==> src/rtl/vga_vram_arbiter.sv <==
// Scan-out controller and single-port video-RAM arbiter: prefetches one RGB332
// frame-buffer byte per 4x4 screen cell ahead of the beam and lends spare RAM cycles to one writer.
module vga_vram_arbiter #(
  parameter int FB_W = 160,
  parameter int FB_H = 120
) (
  input  logic        clk,
  input  logic        reset,
  input  logic        p_tick,
  input  logic        video_on,
  input  logic        hsync_in,
  input  logic        vsync_in,
  input  logic [9:0]  x,
  input  logic [9:0]  y,
  input  logic        wr_req,
  input  logic [14:0] wr_addr,
  input  logic [7:0]  wr_data,
  output logic        wr_ack,
  output logic        wr_err,
  output logic [14:0] ram_addr,
  output logic        ram_we,
  output logic [7:0]  ram_wdata,
  input  logic [7:0]  ram_rdata,
  output logic [7:0]  red,
  output logic [7:0]  green,
  output logic [7:0]  blue,
  output logic        hsync,
  output logic        vsync
);

  localparam logic [8:0]  CELLS_PER_LINE = 9'd200;
  localparam logic [9:0]  Y_LAST         = 10'd524;
  localparam logic [8:0]  FB_W_C         = 9'(FB_W);
  localparam logic [7:0]  FB_H_C         = 8'(FB_H);
  localparam logic [14:0] FB_W_A         = 15'(FB_W);
  localparam logic [14:0] FB_SIZE        = 15'(FB_W * FB_H);

  logic        trig, advance, fetch_ok;
  logic [8:0]  n_cell;
  logic [9:0]  y_tgt;
  logic [7:0]  row;
  logic [14:0] cell_addr;

  logic        fetch_pend_q, fetch_pend_d;
  logic [14:0] fetch_addr_q, fetch_addr_d;
  logic        rd_v1_q, rd_v1_d, rd_v2_q, rd_v2_d;
  logic [7:0]  next_pix_q, next_pix_d, cur_pix_q, cur_pix_d;
  logic [14:0] ram_addr_q, ram_addr_d;
  logic        ram_we_q, ram_we_d;
  logic [7:0]  ram_wdata_q, ram_wdata_d;
  logic        wr_ack_q, wr_ack_d, wr_err_q, wr_err_d;
  logic [23:0] rgb_q, rgb_d;
  logic        hsync_q, vsync_q;
  logic        grant_rd, grant_wr, wr_bad;

  // Prefetch target: the cell after the current one, wrapping to cell 0 of the next line.
  always_comb begin
    trig    = p_tick && (x[1:0] == 2'b01);
    advance = p_tick && (x[1:0] == 2'b11);
    n_cell  = {1'b0, x[9:2]} + 9'd1;
    y_tgt   = y;
    if (n_cell == CELLS_PER_LINE) begin
      n_cell = '0;
      y_tgt  = (y == Y_LAST) ? '0 : y + 10'd1;
    end
    row       = y_tgt[9:2];
    fetch_ok  = (n_cell < FB_W_C) && (row < FB_H_C);
    cell_addr = 15'(row) * FB_W_A + 15'(n_cell);
  end

  // Write handshake: wr_req with wr_addr/wr_data held stable until a one-cycle
  // wr_ack; grant is withheld while wr_ack is high so a held request is taken once.
  always_comb begin
    grant_rd     = fetch_pend_q;
    grant_wr     = !fetch_pend_q && wr_req && !wr_ack_q;
    wr_bad       = (wr_addr >= FB_SIZE);
    fetch_pend_d = fetch_pend_q;
    fetch_addr_d = fetch_addr_q;
    ram_addr_d   = ram_addr_q;
    ram_we_d     = 1'b0;
    ram_wdata_d  = ram_wdata_q;
    wr_ack_d     = 1'b0;
    wr_err_d     = 1'b0;
    rd_v1_d      = grant_rd;
    rd_v2_d      = rd_v1_q;
    next_pix_d   = next_pix_q;
    cur_pix_d    = advance ? next_pix_q : cur_pix_q;

    if (grant_rd) begin
      ram_addr_d   = fetch_addr_q;
      fetch_pend_d = 1'b0;
    end else if (grant_wr) begin
      ram_addr_d  = wr_addr;
      ram_we_d    = !wr_bad;
      ram_wdata_d = wr_data;
      wr_ack_d    = 1'b1;
      wr_err_d    = wr_bad;
    end

    if (trig) begin
      if (fetch_ok) begin
        fetch_pend_d = 1'b1;
        fetch_addr_d = cell_addr;
      end else begin
        next_pix_d = '0;
      end
    end
    if (rd_v2_q) next_pix_d = ram_rdata;

    rgb_d = '0;
    if (video_on)
      rgb_d = {cur_pix_q[7:5], cur_pix_q[7:5], cur_pix_q[7:6],
               cur_pix_q[4:2], cur_pix_q[4:2], cur_pix_q[4:3],
               {4{cur_pix_q[1:0]}}};
  end

  always_ff @(posedge clk) begin
    if (reset) begin
      fetch_pend_q <= 1'b0;
      fetch_addr_q <= '0;
      rd_v1_q      <= 1'b0;
      rd_v2_q      <= 1'b0;
      next_pix_q   <= '0;
      cur_pix_q    <= '0;
      ram_addr_q   <= '0;
      ram_we_q     <= 1'b0;
      ram_wdata_q  <= '0;
      wr_ack_q     <= 1'b0;
      wr_err_q     <= 1'b0;
      rgb_q        <= '0;
      hsync_q      <= 1'b0;
      vsync_q      <= 1'b0;
    end else begin
      fetch_pend_q <= fetch_pend_d;
      fetch_addr_q <= fetch_addr_d;
      rd_v1_q      <= rd_v1_d;
      rd_v2_q      <= rd_v2_d;
      next_pix_q   <= next_pix_d;
      cur_pix_q    <= cur_pix_d;
      ram_addr_q   <= ram_addr_d;
      ram_we_q     <= ram_we_d;
      ram_wdata_q  <= ram_wdata_d;
      wr_ack_q     <= wr_ack_d;
      wr_err_q     <= wr_err_d;
      rgb_q        <= rgb_d;
      hsync_q      <= hsync_in;
      vsync_q      <= vsync_in;
    end
  end

  assign wr_ack             = wr_ack_q;
  assign wr_err             = wr_err_q;
  assign ram_addr           = ram_addr_q;
  assign ram_we             = ram_we_q;
  assign ram_wdata          = ram_wdata_q;
  assign {red, green, blue} = rgb_q;
  assign hsync              = hsync_q;
  assign vsync              = vsync_q;

endmodule
==> config.mk <==
export PLATFORM = ihp-sg13g2
export DESIGN_NAME = vga_vram_arbiter
export DESIGN_NICKNAME = d
export VERILOG_FILES = /design/src/rtl/vga_vram_arbiter.sv
export SDC_FILE = /design/constraint.sdc
export NUM_CORES = 1
export LEC_CHECK = 0
export ABC_AREA = 1
export BUFFER_PORTS_ARGS = -buffer_cell sg13g2_buf_2
export CORE_UTILIZATION = 52
export CTS_CLUSTER_SIZE = 6
export DETAILED_ROUTE_END_ITERATION = 12
export HOLD_SLACK_MARGIN = 0.06
export PLACE_DENSITY = 0.79
export SYNTH_ARGS = -nofsm -noshare
export SYNTH_HDL_FRONTEND = slang
export SYNTH_SLANG_ARGS = --single-unit
export TNS_END_PERCENT = 50
==> constraint.sdc <==
create_clock -name clk -period 7.1 [get_ports clk]
set_input_delay 0.71 -clock clk [delete_from_list [all_inputs] [get_ports clk]]
set_output_delay 0.71 -clock clk [all_outputs]
set_load 0.02 [all_outputs]
### Word level (Yosys, flattened, before mapping)

Cells that the tools add are included.

| cells by class | value |
|---|---|
| $add $sub $neg | 3 |
| $mul | 1 |
| $lt $le $gt $ge | 3 |
| equality and inequality tests | 5 |
| mux-type cells | 10 |
| bitwise logic cells | 4 |
| reductions and logical operators | 17 |

Operator list:

| operator | number |
|---|---|
| two-way mux 15 bit | 2 |
| two-way mux 8 bit | 3 |
| two-way mux 10 bit | 2 |
| adder 15 x 9 -> 15 bit | 1 |
| greater-or-equal comparator 15 bit (second input constant) | 1 |
| adder 10 x 1 -> 10 bit (second input constant) | 1 |
| == test 10 bit (second input constant) | 1 |
| multiplier 8 x 3 -> 10 bit (second input constant) | 1 |
| adder 8 x 1 -> 9 bit (second input constant) | 1 |
| == test 9 x 8 -> 1 bit (second input constant) | 1 |
| < comparator 9 x 8 -> 1 bit (second input constant) | 1 |
| two-way mux 9 bit | 1 |
| < comparator 8 x 7 -> 1 bit (second input constant) | 1 |
| AND reduction 2 bit | 3 |
| OR reduction 2 bit | 3 |
| logical AND 1 bit | 5 |
| NOT 1 bit | 4 |
| nonzero test 2 bit | 2 |
| zero test 1 bit | 3 |
| OR reduction 3 bit | 1 |
| == test 2 x 1 -> 1 bit (second input constant) | 1 |
| == test 2 bit (second input constant) | 1 |
| two-way mux 1 bit | 2 |
| != test 2 x 1 -> 1 bit (second input constant) | 1 |

| word-level totals | value |
|---|---|
| register bits | 86 |
| input port bits | 58 |
| output and inout bits | 52 |
| word-level logic and storage cells | 57 |

### Logic depth before layout (Yosys ltp)

Gate-level depths: netlist (run 1).

| logic depth | value |
|---|---|
| depth in word-level cells | 8 |
| depth in mapped cells | 24 |
| mapped depth without buffers | 24 |

### Worst setup path before layout (run 1)

OpenSTA, ideal clock, no wires.

| path | value |
|---|---|
| path type | input port to flip-flop |
| start point | input port x[4] |
| end point | register fetch_addr_q[14] |
| setup time | 0.120 ns |
| arrival | 2.626 ns |
| data required time | 6.980 ns |
| slack | 4.354 ns |
| stages on the path | 20 |
| path buffers | 0 |
| cell sequence | inv_1 nor3_2 nand3_1 nand2b_1 nand3_1 nor3_2 nand3_1 nand2_1 xor2_1 nor2_1 o21ai_1 a21oi_1 nor3_1 nand2_2 inv_1 nand2_1 nor2_1 nand2_1 nor2b_1 nor2b_1 |

| on the way | value |
|---|---|
| longest elaborated chain between the ends | 6 |
| elaborated cells on any way between the ends | 10 |
| those cells by class | 2 x add/sub; 1 x mul; 2 x order compare; 1 x eq/ne; 2 x mux; 2 x reduce/logical |

Ends and longest elaborated chain:

| item | line | text |
|---|---|---|
| from (decl) | 13 | `input logic [9:0] x,` |
| adder 8 x 1 -> 9 bit * | 60 | `n_cell = {1'b0, x[9:2]} + 9'd1;` |
| branches (longest 5 deep; another with adder 15 x 9 -> 15 bit) | - |  |
| to (signal assigned) | 135 | `fetch_addr_q <= fetch_addr_d;` |
| to (decl) | 45 | `logic [14:0] fetch_addr_q, fetch_addr_d;` |

Every way passes the cells marked *.
A chain may end at the register's enable or synchronous reset.

### Worst setup path after layout (run 1)

| path | value |
|---|---|
| start point | input port x[2] |
| end point | register fetch_addr_q[14] |

The elaborated chain is that of the path after synthesis.

==> results.py, run 1 <==
metrics = {
    "grt": {
        "grt_pass1_vias": 3438,
        "grt_usage_pct": 8.50,
        "grt_pass1_wl_mm": 21.2,
        "grt_antenna_before_repair": 0,
        "grt_max_degree": 17,
        "grt-ovfl-total": 0,
    },
    "setup_path": {
        "path_class": "in2reg",
        "cp-start-kind": "input port",
        "cp.required_ps": 7310,
        "endpoint_kind": "flip-flop",
        "crit_arrival_ps": 3120,
        "path_max_fanout": 7,
    },
    "power_and_ir_drop": {
        "clockPowerShare_pct": 30.6,
        "pwr-share-seq_pct": 60.1,
        "swShare_pct": 18.0,
        "combPwrFrac_pct": 9.3,
        "netSwitchingPower_mw": 0.166,
        "leakage_nw": 285,
        "p_per_area_mw_per_mm2": 109,
        "p_int_mw": 0.758,
        "peakVddDrop_mv": 2.57,
    },
    "sta": {
        "holdWs_ps": 264,
        "finClkSkew_ps": 4.27,
        "setup_viol": 0,
        "rsz0062_at_grt": "no",
        "drv_fanout": 1,
        "maxSlewViolCount": 0,
        "setup_tns_ps": 0,
        "period_share_pct": 41.0,
        "worst-slew-pin-transition_ps": 356,
        "post-route-min-period_ps": 2910,
        "fmax_mhz": 343,
        "max_slew_margin_pct": 85.8,
        "hold_violations": 0,
        "setup_ws_ps": 4190,
    },
    "hold_path": {
        "hold_class": "reg2reg",
    },
    "yosys": {
        "synth_area_sq_mm": 0.00665,
        "syn_area_per_cell_sq_um": 14.9,
        "synth.top_cell.area_share_pct": 51.6,
        "ys_seq_area_share_pct": 51.6,
        "netlist_instances": 445,
        "synth_largest_area_cell": "dfrbpq_1",
        "synth_seq_cells": 70,
        "synth-main-ff-cell": "dfrbpq_1",
        "synth_area_leaders": "dfrbpq_1, a21oi_1, nand2_1, o21ai_1, inv_1",
        "yosys_warnings": 1,
        "ys_types": 25,
    },
    "clock_network": {
        "cts_root_buf": "buf_4",
        "ctsLongestPathBuffers": 2,
        "cts_buffers": 17,
        "htreeDepth": 4,
        "hold_buffers": 0,
        "path_clk_slew_ps": 30,
        "cts_tree": "built",
        "clkLatencyLatePin_ps": 330,
        "cts-resized-gates": 0,
        "cts_sinks": 70,
        "cts_setup_buffers": 0,
    },
    "routing": {
        "drc": 0,
        "first_iter_violations": 154,
        "vias": 3305,
        "wire_per_inst_microns": 20.8,
        "firstDrtPassIters": 6,
        "avgViaCountPerCell": 5.17,
        "postRouteWirelength_mm": 13.3,
        "drtAntennaViolNets": 0,
    },
    "cells_and_area": {
        "final_util_pct": 68.8,
        "drive_gt1_share_pct": 22.1,
        "mostFrequentLayoutCells": "buf_2, dfrbpq_1, tiehi",
        "synthToLayoutAreaGrowth_pct": 27.9,
        "antenna_cells": 0,
        "stdcell_count": 639,
        "layout_commonest_cell": "buf_2",
        "final_nets": 689,
    },
    "status": {
        "violations": "fanout limit",
        "status": "finished, violations left",
    },
    "flow_run": {
        "drv_cap": 0,
    },
    "placed_design": {
        "hpwl_mm": 11.0,
        "gp_congestion": 0.579,
        "dp_slack_ps": 3850,
        "dp_cells": 612,
        "io_buffer_count": 109,
    },
    "floorplanning": {
        "rows": 29,
        "tap_cells": 0,
        "die_w_microns": 148,
        "die_h_microns": 148,
        "core_sq_mm": 0.0124,
        "start_util_pct": 53.8,
        "ios": 110,
        "die-area_sq_mm": 0.0219,
    },
}
## power groups by stage
stage	sequential, mW	combinational (mW)	clock (mW)
2_1_floorplan	0.566	0.0474	0
3_3_place_gp	0.561	0.0832	0
3_5_place_dp	0.561	0.0853	0
4_1_cts	0.556	0.0858	0.289
5_1_grt	0.557	0.0967	0.307
6_report	0.556	0.0862	0.283
## sequential cells by signal, indices dropped and copies added, names as in the netlist
signal	cells
wr_ack	1
wr_err	1
ram_wdata	8
fetch_addr_q	15
rgb_q	8
fetch_pend_q	1
ram_addr	15
hsync	1
ram_we	1
cur_pix_q	8
next_pix_q	8
rd_v2_q	1
vsync	1
rd_v1_q	1
## path summary, 6_finish.rpt
kind              depth (start not counted)  slack (ps)                            end                     from
setup / recovery                         20        4190  fetch_addr_q[14]$_SDFFE_PP0P_                     x[2]
hold / removal                            1         260             rd_v2_q$_SDFF_PP0_       rd_v1_q$_SDFF_PP0_
hold reg to reg                           1         260             rd_v2_q$_SDFF_PP0_       rd_v1_q$_SDFF_PP0_
setup reg to reg                          6        5730      ram_addr[12]$_SDFFE_PP0P_  fetch_pend_q$_SDFF_PP0_
## per-layer routing
metal	wire length [microns]	track usage [%]	part of all wire (%)	vias up
Metal3	5590	12.9	42	67
Metal2	7350	22.2	55	1410
Metal4	319	0.0630	2.4	0
Metal5	0	0	0	-
Metal1	-	-	-	1828
## critical path: stages
cell and delay [ps]:
buf_2 70, nand2_2 80, nor3_2 150, nand3_1 140, nand2b_1 80, nand3_1 140, nor3_2 180, nand3_1 180
nor2_2 100, nand2_2 110, nor2_2 80, nand3_1 120, nand3_1 140, nand2_1 100, nor2b_1 190, buf_1 190
inv_1 70, nor2_1 120, a21o_1 100, nor2b_1 80
## stage by stage
stage | power, mW | instance area [sq um]
floorplan | 0.613 | 7150
global placement | 0.644 | 8060
detailed placement | 0.647 | 8060
CTS | 0.931 | 8500
global route | 0.961 | 8500
finish | 0.925 | 8500
## cells by family (layout without fill, tap and decap cells)
group           Yosys count  after routing  synth area share (%)
xor+xnor                 18             18                  3.93
buf+inv                  79            204                  7.40
other cells               1             70                 0.109
flops                    70             70                  51.6
compound gates          115            115                  16.4
simple gates            162            162                  20.5
## synthesized netlist by cell type (6+ instances only)
cell / count
xnor2_1: 15
nor2_1: 31
a21oi_1: 57
o21ai_1: 33
buf_1: 32
inv_1: 46
nor2b_1: 18
nand4_1: 8
nand3_1: 20
nand2b_1: 6
nand2_2: 11
nand2_1: 58
a22oi_1: 23
dfrbpq_1: 70
## layout make-up
class	instances	area [sq um]
clock buffers	17	392
clock inverters	10	54.4
fillers	626	3860
inverters	46	250
multi-input cells	295	2720
flip-flops and latches	70	3430
tie cells	70	508
repair buffers	131	1150
No activity file was read; power rests on OpenSTA's default activity.
==> inputs of run 2 (changes only) <==
--- a/config.mk
+++ b/config.mk
@@ -5,13 +5,13 @@
 export SDC_FILE = /design/constraint.sdc
 export NUM_CORES = 1
 export LEC_CHECK = 0
-export ABC_AREA = 1
+export ABC_AREA = 0
 export BUFFER_PORTS_ARGS = -buffer_cell sg13g2_buf_2
-export CORE_UTILIZATION = 52
+export CORE_UTILIZATION = 50
 export CTS_CLUSTER_SIZE = 6
 export DETAILED_ROUTE_END_ITERATION = 12
 export HOLD_SLACK_MARGIN = 0.06
-export PLACE_DENSITY = 0.79
+export PLACE_DENSITY = 0.77
 export SYNTH_ARGS = -nofsm -noshare
 export SYNTH_HDL_FRONTEND = slang
 export SYNTH_SLANG_ARGS = --single-unit
==> constraint.sdc (replaced) <==
create_clock -name clk -period 2.6 [get_ports clk]
set_input_delay 0.26 -clock clk [delete_from_list [all_inputs] [get_ports clk]]
set_output_delay 0.26 -clock clk [all_outputs]
set_load 0.02 [all_outputs]
==> run 2 against run 1 <==
Compared with the run above: highest routed layer unchanged; power grew to 2.8 times the previous value; synthesized cell count is 30% higher; largest cell class is now multi-input combinational cells; the flow still finishes with violations (fanout limit); routed wire length is 26% higher.
==> results.py, run 2 <==
metrics = {
    "sta": {
        "rsz0062_at_grt": "no",
        "finClkSkew_ps": 4.34,
        "period_share_pct": 81.7,
        "hold_violations": 0,
        "post-route-min-period_ps": 2130,
        "maxSlewViolCount": 0,
        "drv_fanout": 1,
        "setup_tns_ps": 0,
        "worst-slew-pin-transition_ps": 399,
        "setup_viol": 0,
        "max_slew_margin_pct": 84.1,
        "fmax_mhz": 470,
    },
    "yosys": {
        "synth_area_sq_mm": 0.00816,
        "synth_commonest_cells": "nand2_1, a21oi_1, dfrbpq_1",
        "syn_area_per_cell_sq_um": 14.1,
        "synth-main-ff-cell": "dfrbpq_1",
        "synth_largest_area_cell": "dfrbpq_1",
        "yosys_warnings": 1,
        "ys_types": 37,
        "synth_area_leaders": "dfrbpq_1, a21oi_1, nand2_1, nor2_1, buf_1",
        "synth_seq_cells": 70,
        "ys_seq_area_share_pct": 42.0,
        "synth.top_cell.area_share_pct": 42.0,
        "netlist_instances": 579,
        "synth_most_common_cell": "nand2_1",
    },
    "setup_path": {
        "r2r_start": "wr_ack$_SDFF_PP0_",
        "path_max_fanout": 7,
        "path_class": "in2reg",
        "cpMostUsedCell": "nand3_1",
        "endpoint_kind": "flip-flop",
        "cp_slowest_stage_delay_ps": 360,
        "path_cells": "buf_2, or2_1, nor4_1, buf_1, nor2_1, a22oi_1, nand3_1, a21o_1, a221oi_1, nand4_1, or4_1, nand3_1",
        "crit_arrival_ps": 2330,
        "r2r_end": "ram_addr[1]$_SDFFE_PP0P_",
        "reg2reg_setup_slack_ps": 1220,
        "rr_worst_depth": 9,
        "cp.required_ps": 2810,
        "cp_slowest_cell": "nor4_1",
        "cp-start-kind": "input port",
    },
    "power_and_ir_drop": {
        "leakage_nw": 424,
        "peakVddDrop_mv": 3.38,
        "p_per_area_mw_per_mm2": 261,
    },
    "cells_and_area": {
        "multi_input_area_sq_mm": 0.00402,
        "n_fill_cell": 875,
        "layout_commonest_cell": "buf_2",
        "stdcell_count": 762,
        "mostFrequentLayoutCells": "buf_2, nand2_1, a21oi_1",
        "seqCellArea_sq_mm": 0.00343,
        "final_nets": 812,
        "drive_gt1_share_pct": 17.7,
        "antenna_cells": 0,
        "synthToLayoutAreaGrowth_pct": 19.7,
    },
    "clock_network": {
        "path_clk_slew_ps": 30,
        "htreeDepth": 4,
        "cts_tree": "built",
        "cts_root_buf": "buf_4",
        "cts_sinks": 70,
        "cts-resized-gates": 0,
        "ctsLongestPathBuffers": 2,
        "clkLatencyLatePin_ps": 330,
        "cts_buffers": 17,
    },
    "routing": {
        "wire_per_inst_microns": 21.9,
        "drc": 0,
        "drtAntennaViolNets": 0,
        "vias": 4323,
        "firstDrtPassIters": 5,
        "first_iter_violations": 389,
        "postRouteWirelength_mm": 16.7,
        "avgViaCountPerCell": 5.67,
    },
    "hold_path": {
        "min_to": "hsync$_SDFF_PP0_",
        "hold_class": "in2reg",
        "min_path_cells": 2,
        "hp-start": "hsync_in",
    },
    "grt": {
        "grt-ovfl-total": 0,
        "grt_max_degree": 17,
        "grt_pass1_vias": 4301,
        "grt_usage_pct": 8.70,
        "grt_pass1_wl_mm": 26.7,
        "grt_antenna_before_repair": 0,
    },
    "placed_design": {
        "gp_congestion": 0.499,
        "io_buffer_count": 109,
        "dp_cells": 734,
        "hpwl_mm": 13.7,
    },
    "floorplanning": {
        "die_h_microns": 163,
        "die-area_sq_mm": 0.0265,
        "rows": 33,
        "die_w_microns": 163,
        "core_sq_mm": 0.0159,
        "ios": 110,
        "tap_cells": 0,
        "start_util_pct": 51.5,
    },
    "flow_run": {
        "drv_cap": 0,
    },
    "status": {
        "violations": "fanout limit",
        "status": "finished, violations left",
    },
}
## run 2: worst max-delay path by stage
stage | depth (start not counted) | to | from
5_1_grt | 12 | fetch_addr_q[14]$_SDFFE_PP0P_ | x[8]
6_report | 12 | fetch_addr_q[14]$_SDFFE_PP0P_ | x[6]
3_3_place_gp | 12 | fetch_addr_q[14]$_SDFFE_PP0P_ | x[6]
4_1_cts | 12 | fetch_addr_q[14]$_SDFFE_PP0P_ | x[6]
3_5_place_dp | 12 | fetch_addr_q[14]$_SDFFE_PP0P_ | x[6]
2_1_floorplan | 13 | fetch_addr_q[14]$_SDFFE_PP0P_ | x[8]
## run 2: per-layer routing
layer | GRT usage [%] | vias to the layer above | wire, microns
Metal5 | 0 | - | 0
Metal4 | 0.139 | 0 | 667
Metal1 | - | 2298 | -
Metal3 | 12.7 | 136 | 6930
Metal2 | 23.2 | 1889 | 9080
## run 2: cell type report
class                   count  area share (%)
inverters                  11           0.613
tie cells                  70            5.20
clock inverters            10           0.557
multi-input cells         433            41.2
repair buffers            151            13.3
flip-flops and latches     70            35.1
clock buffers              17            4.01
## run 2: cell families (layout without fill, tap and decap cells)
kind of cell	Yosys count	after routing	share of synthesized area, %
XOR/XNOR	19	19	3.38
multiplexers	3	3	0.689
AND/OR/NAND/NOR	282	282	30.0
flip-flops	70	70	42.0
buffers and inverters	75	189	8.62
other	1	70	0.0889
AO/OA/AOI/OAI	129	129	15.3
## run 2: power breakdown
group          internal [mW]  switching (mW)  total (mW)
clock                  0.475           0.293       0.768
combinational          0.111           0.168       0.279
sequential              1.49         0.00873        1.50
## run 2: what timing repair did
action / CTS / global route
setup buffers: 0 / 0
endpoints found under the hold margin: 0 / 1
hold buffers: 0 / 1
endpoints found under the setup margin: 0 / 0
## run 2: worst max-delay path, delay by kind of cell
| family | cells | cell delay (ps) |
|---|---|---|
| AOI/OAI and AO/OA | 3 | 460 |
| buffers and inverters | 2 | 320 |
| and+or+nand+nor | 7 | 1280 |
## run 2: per-stage QoR
step	total power, mW	hold slack (ps)	worst slack, ps	area (sq um)	util (%)
5_1_grt	2.64	60.3	261	9770	61.6
3_3_place_gp	1.78	250	275	9310	58.7
2_1_floorplan	1.71	246	502	8670	-
4_1_cts	2.56	65.8	521	9760	61.5
6_report	2.55	80.8	475	9770	61.6
3_5_place_dp	1.79	251	182	9310	58.7
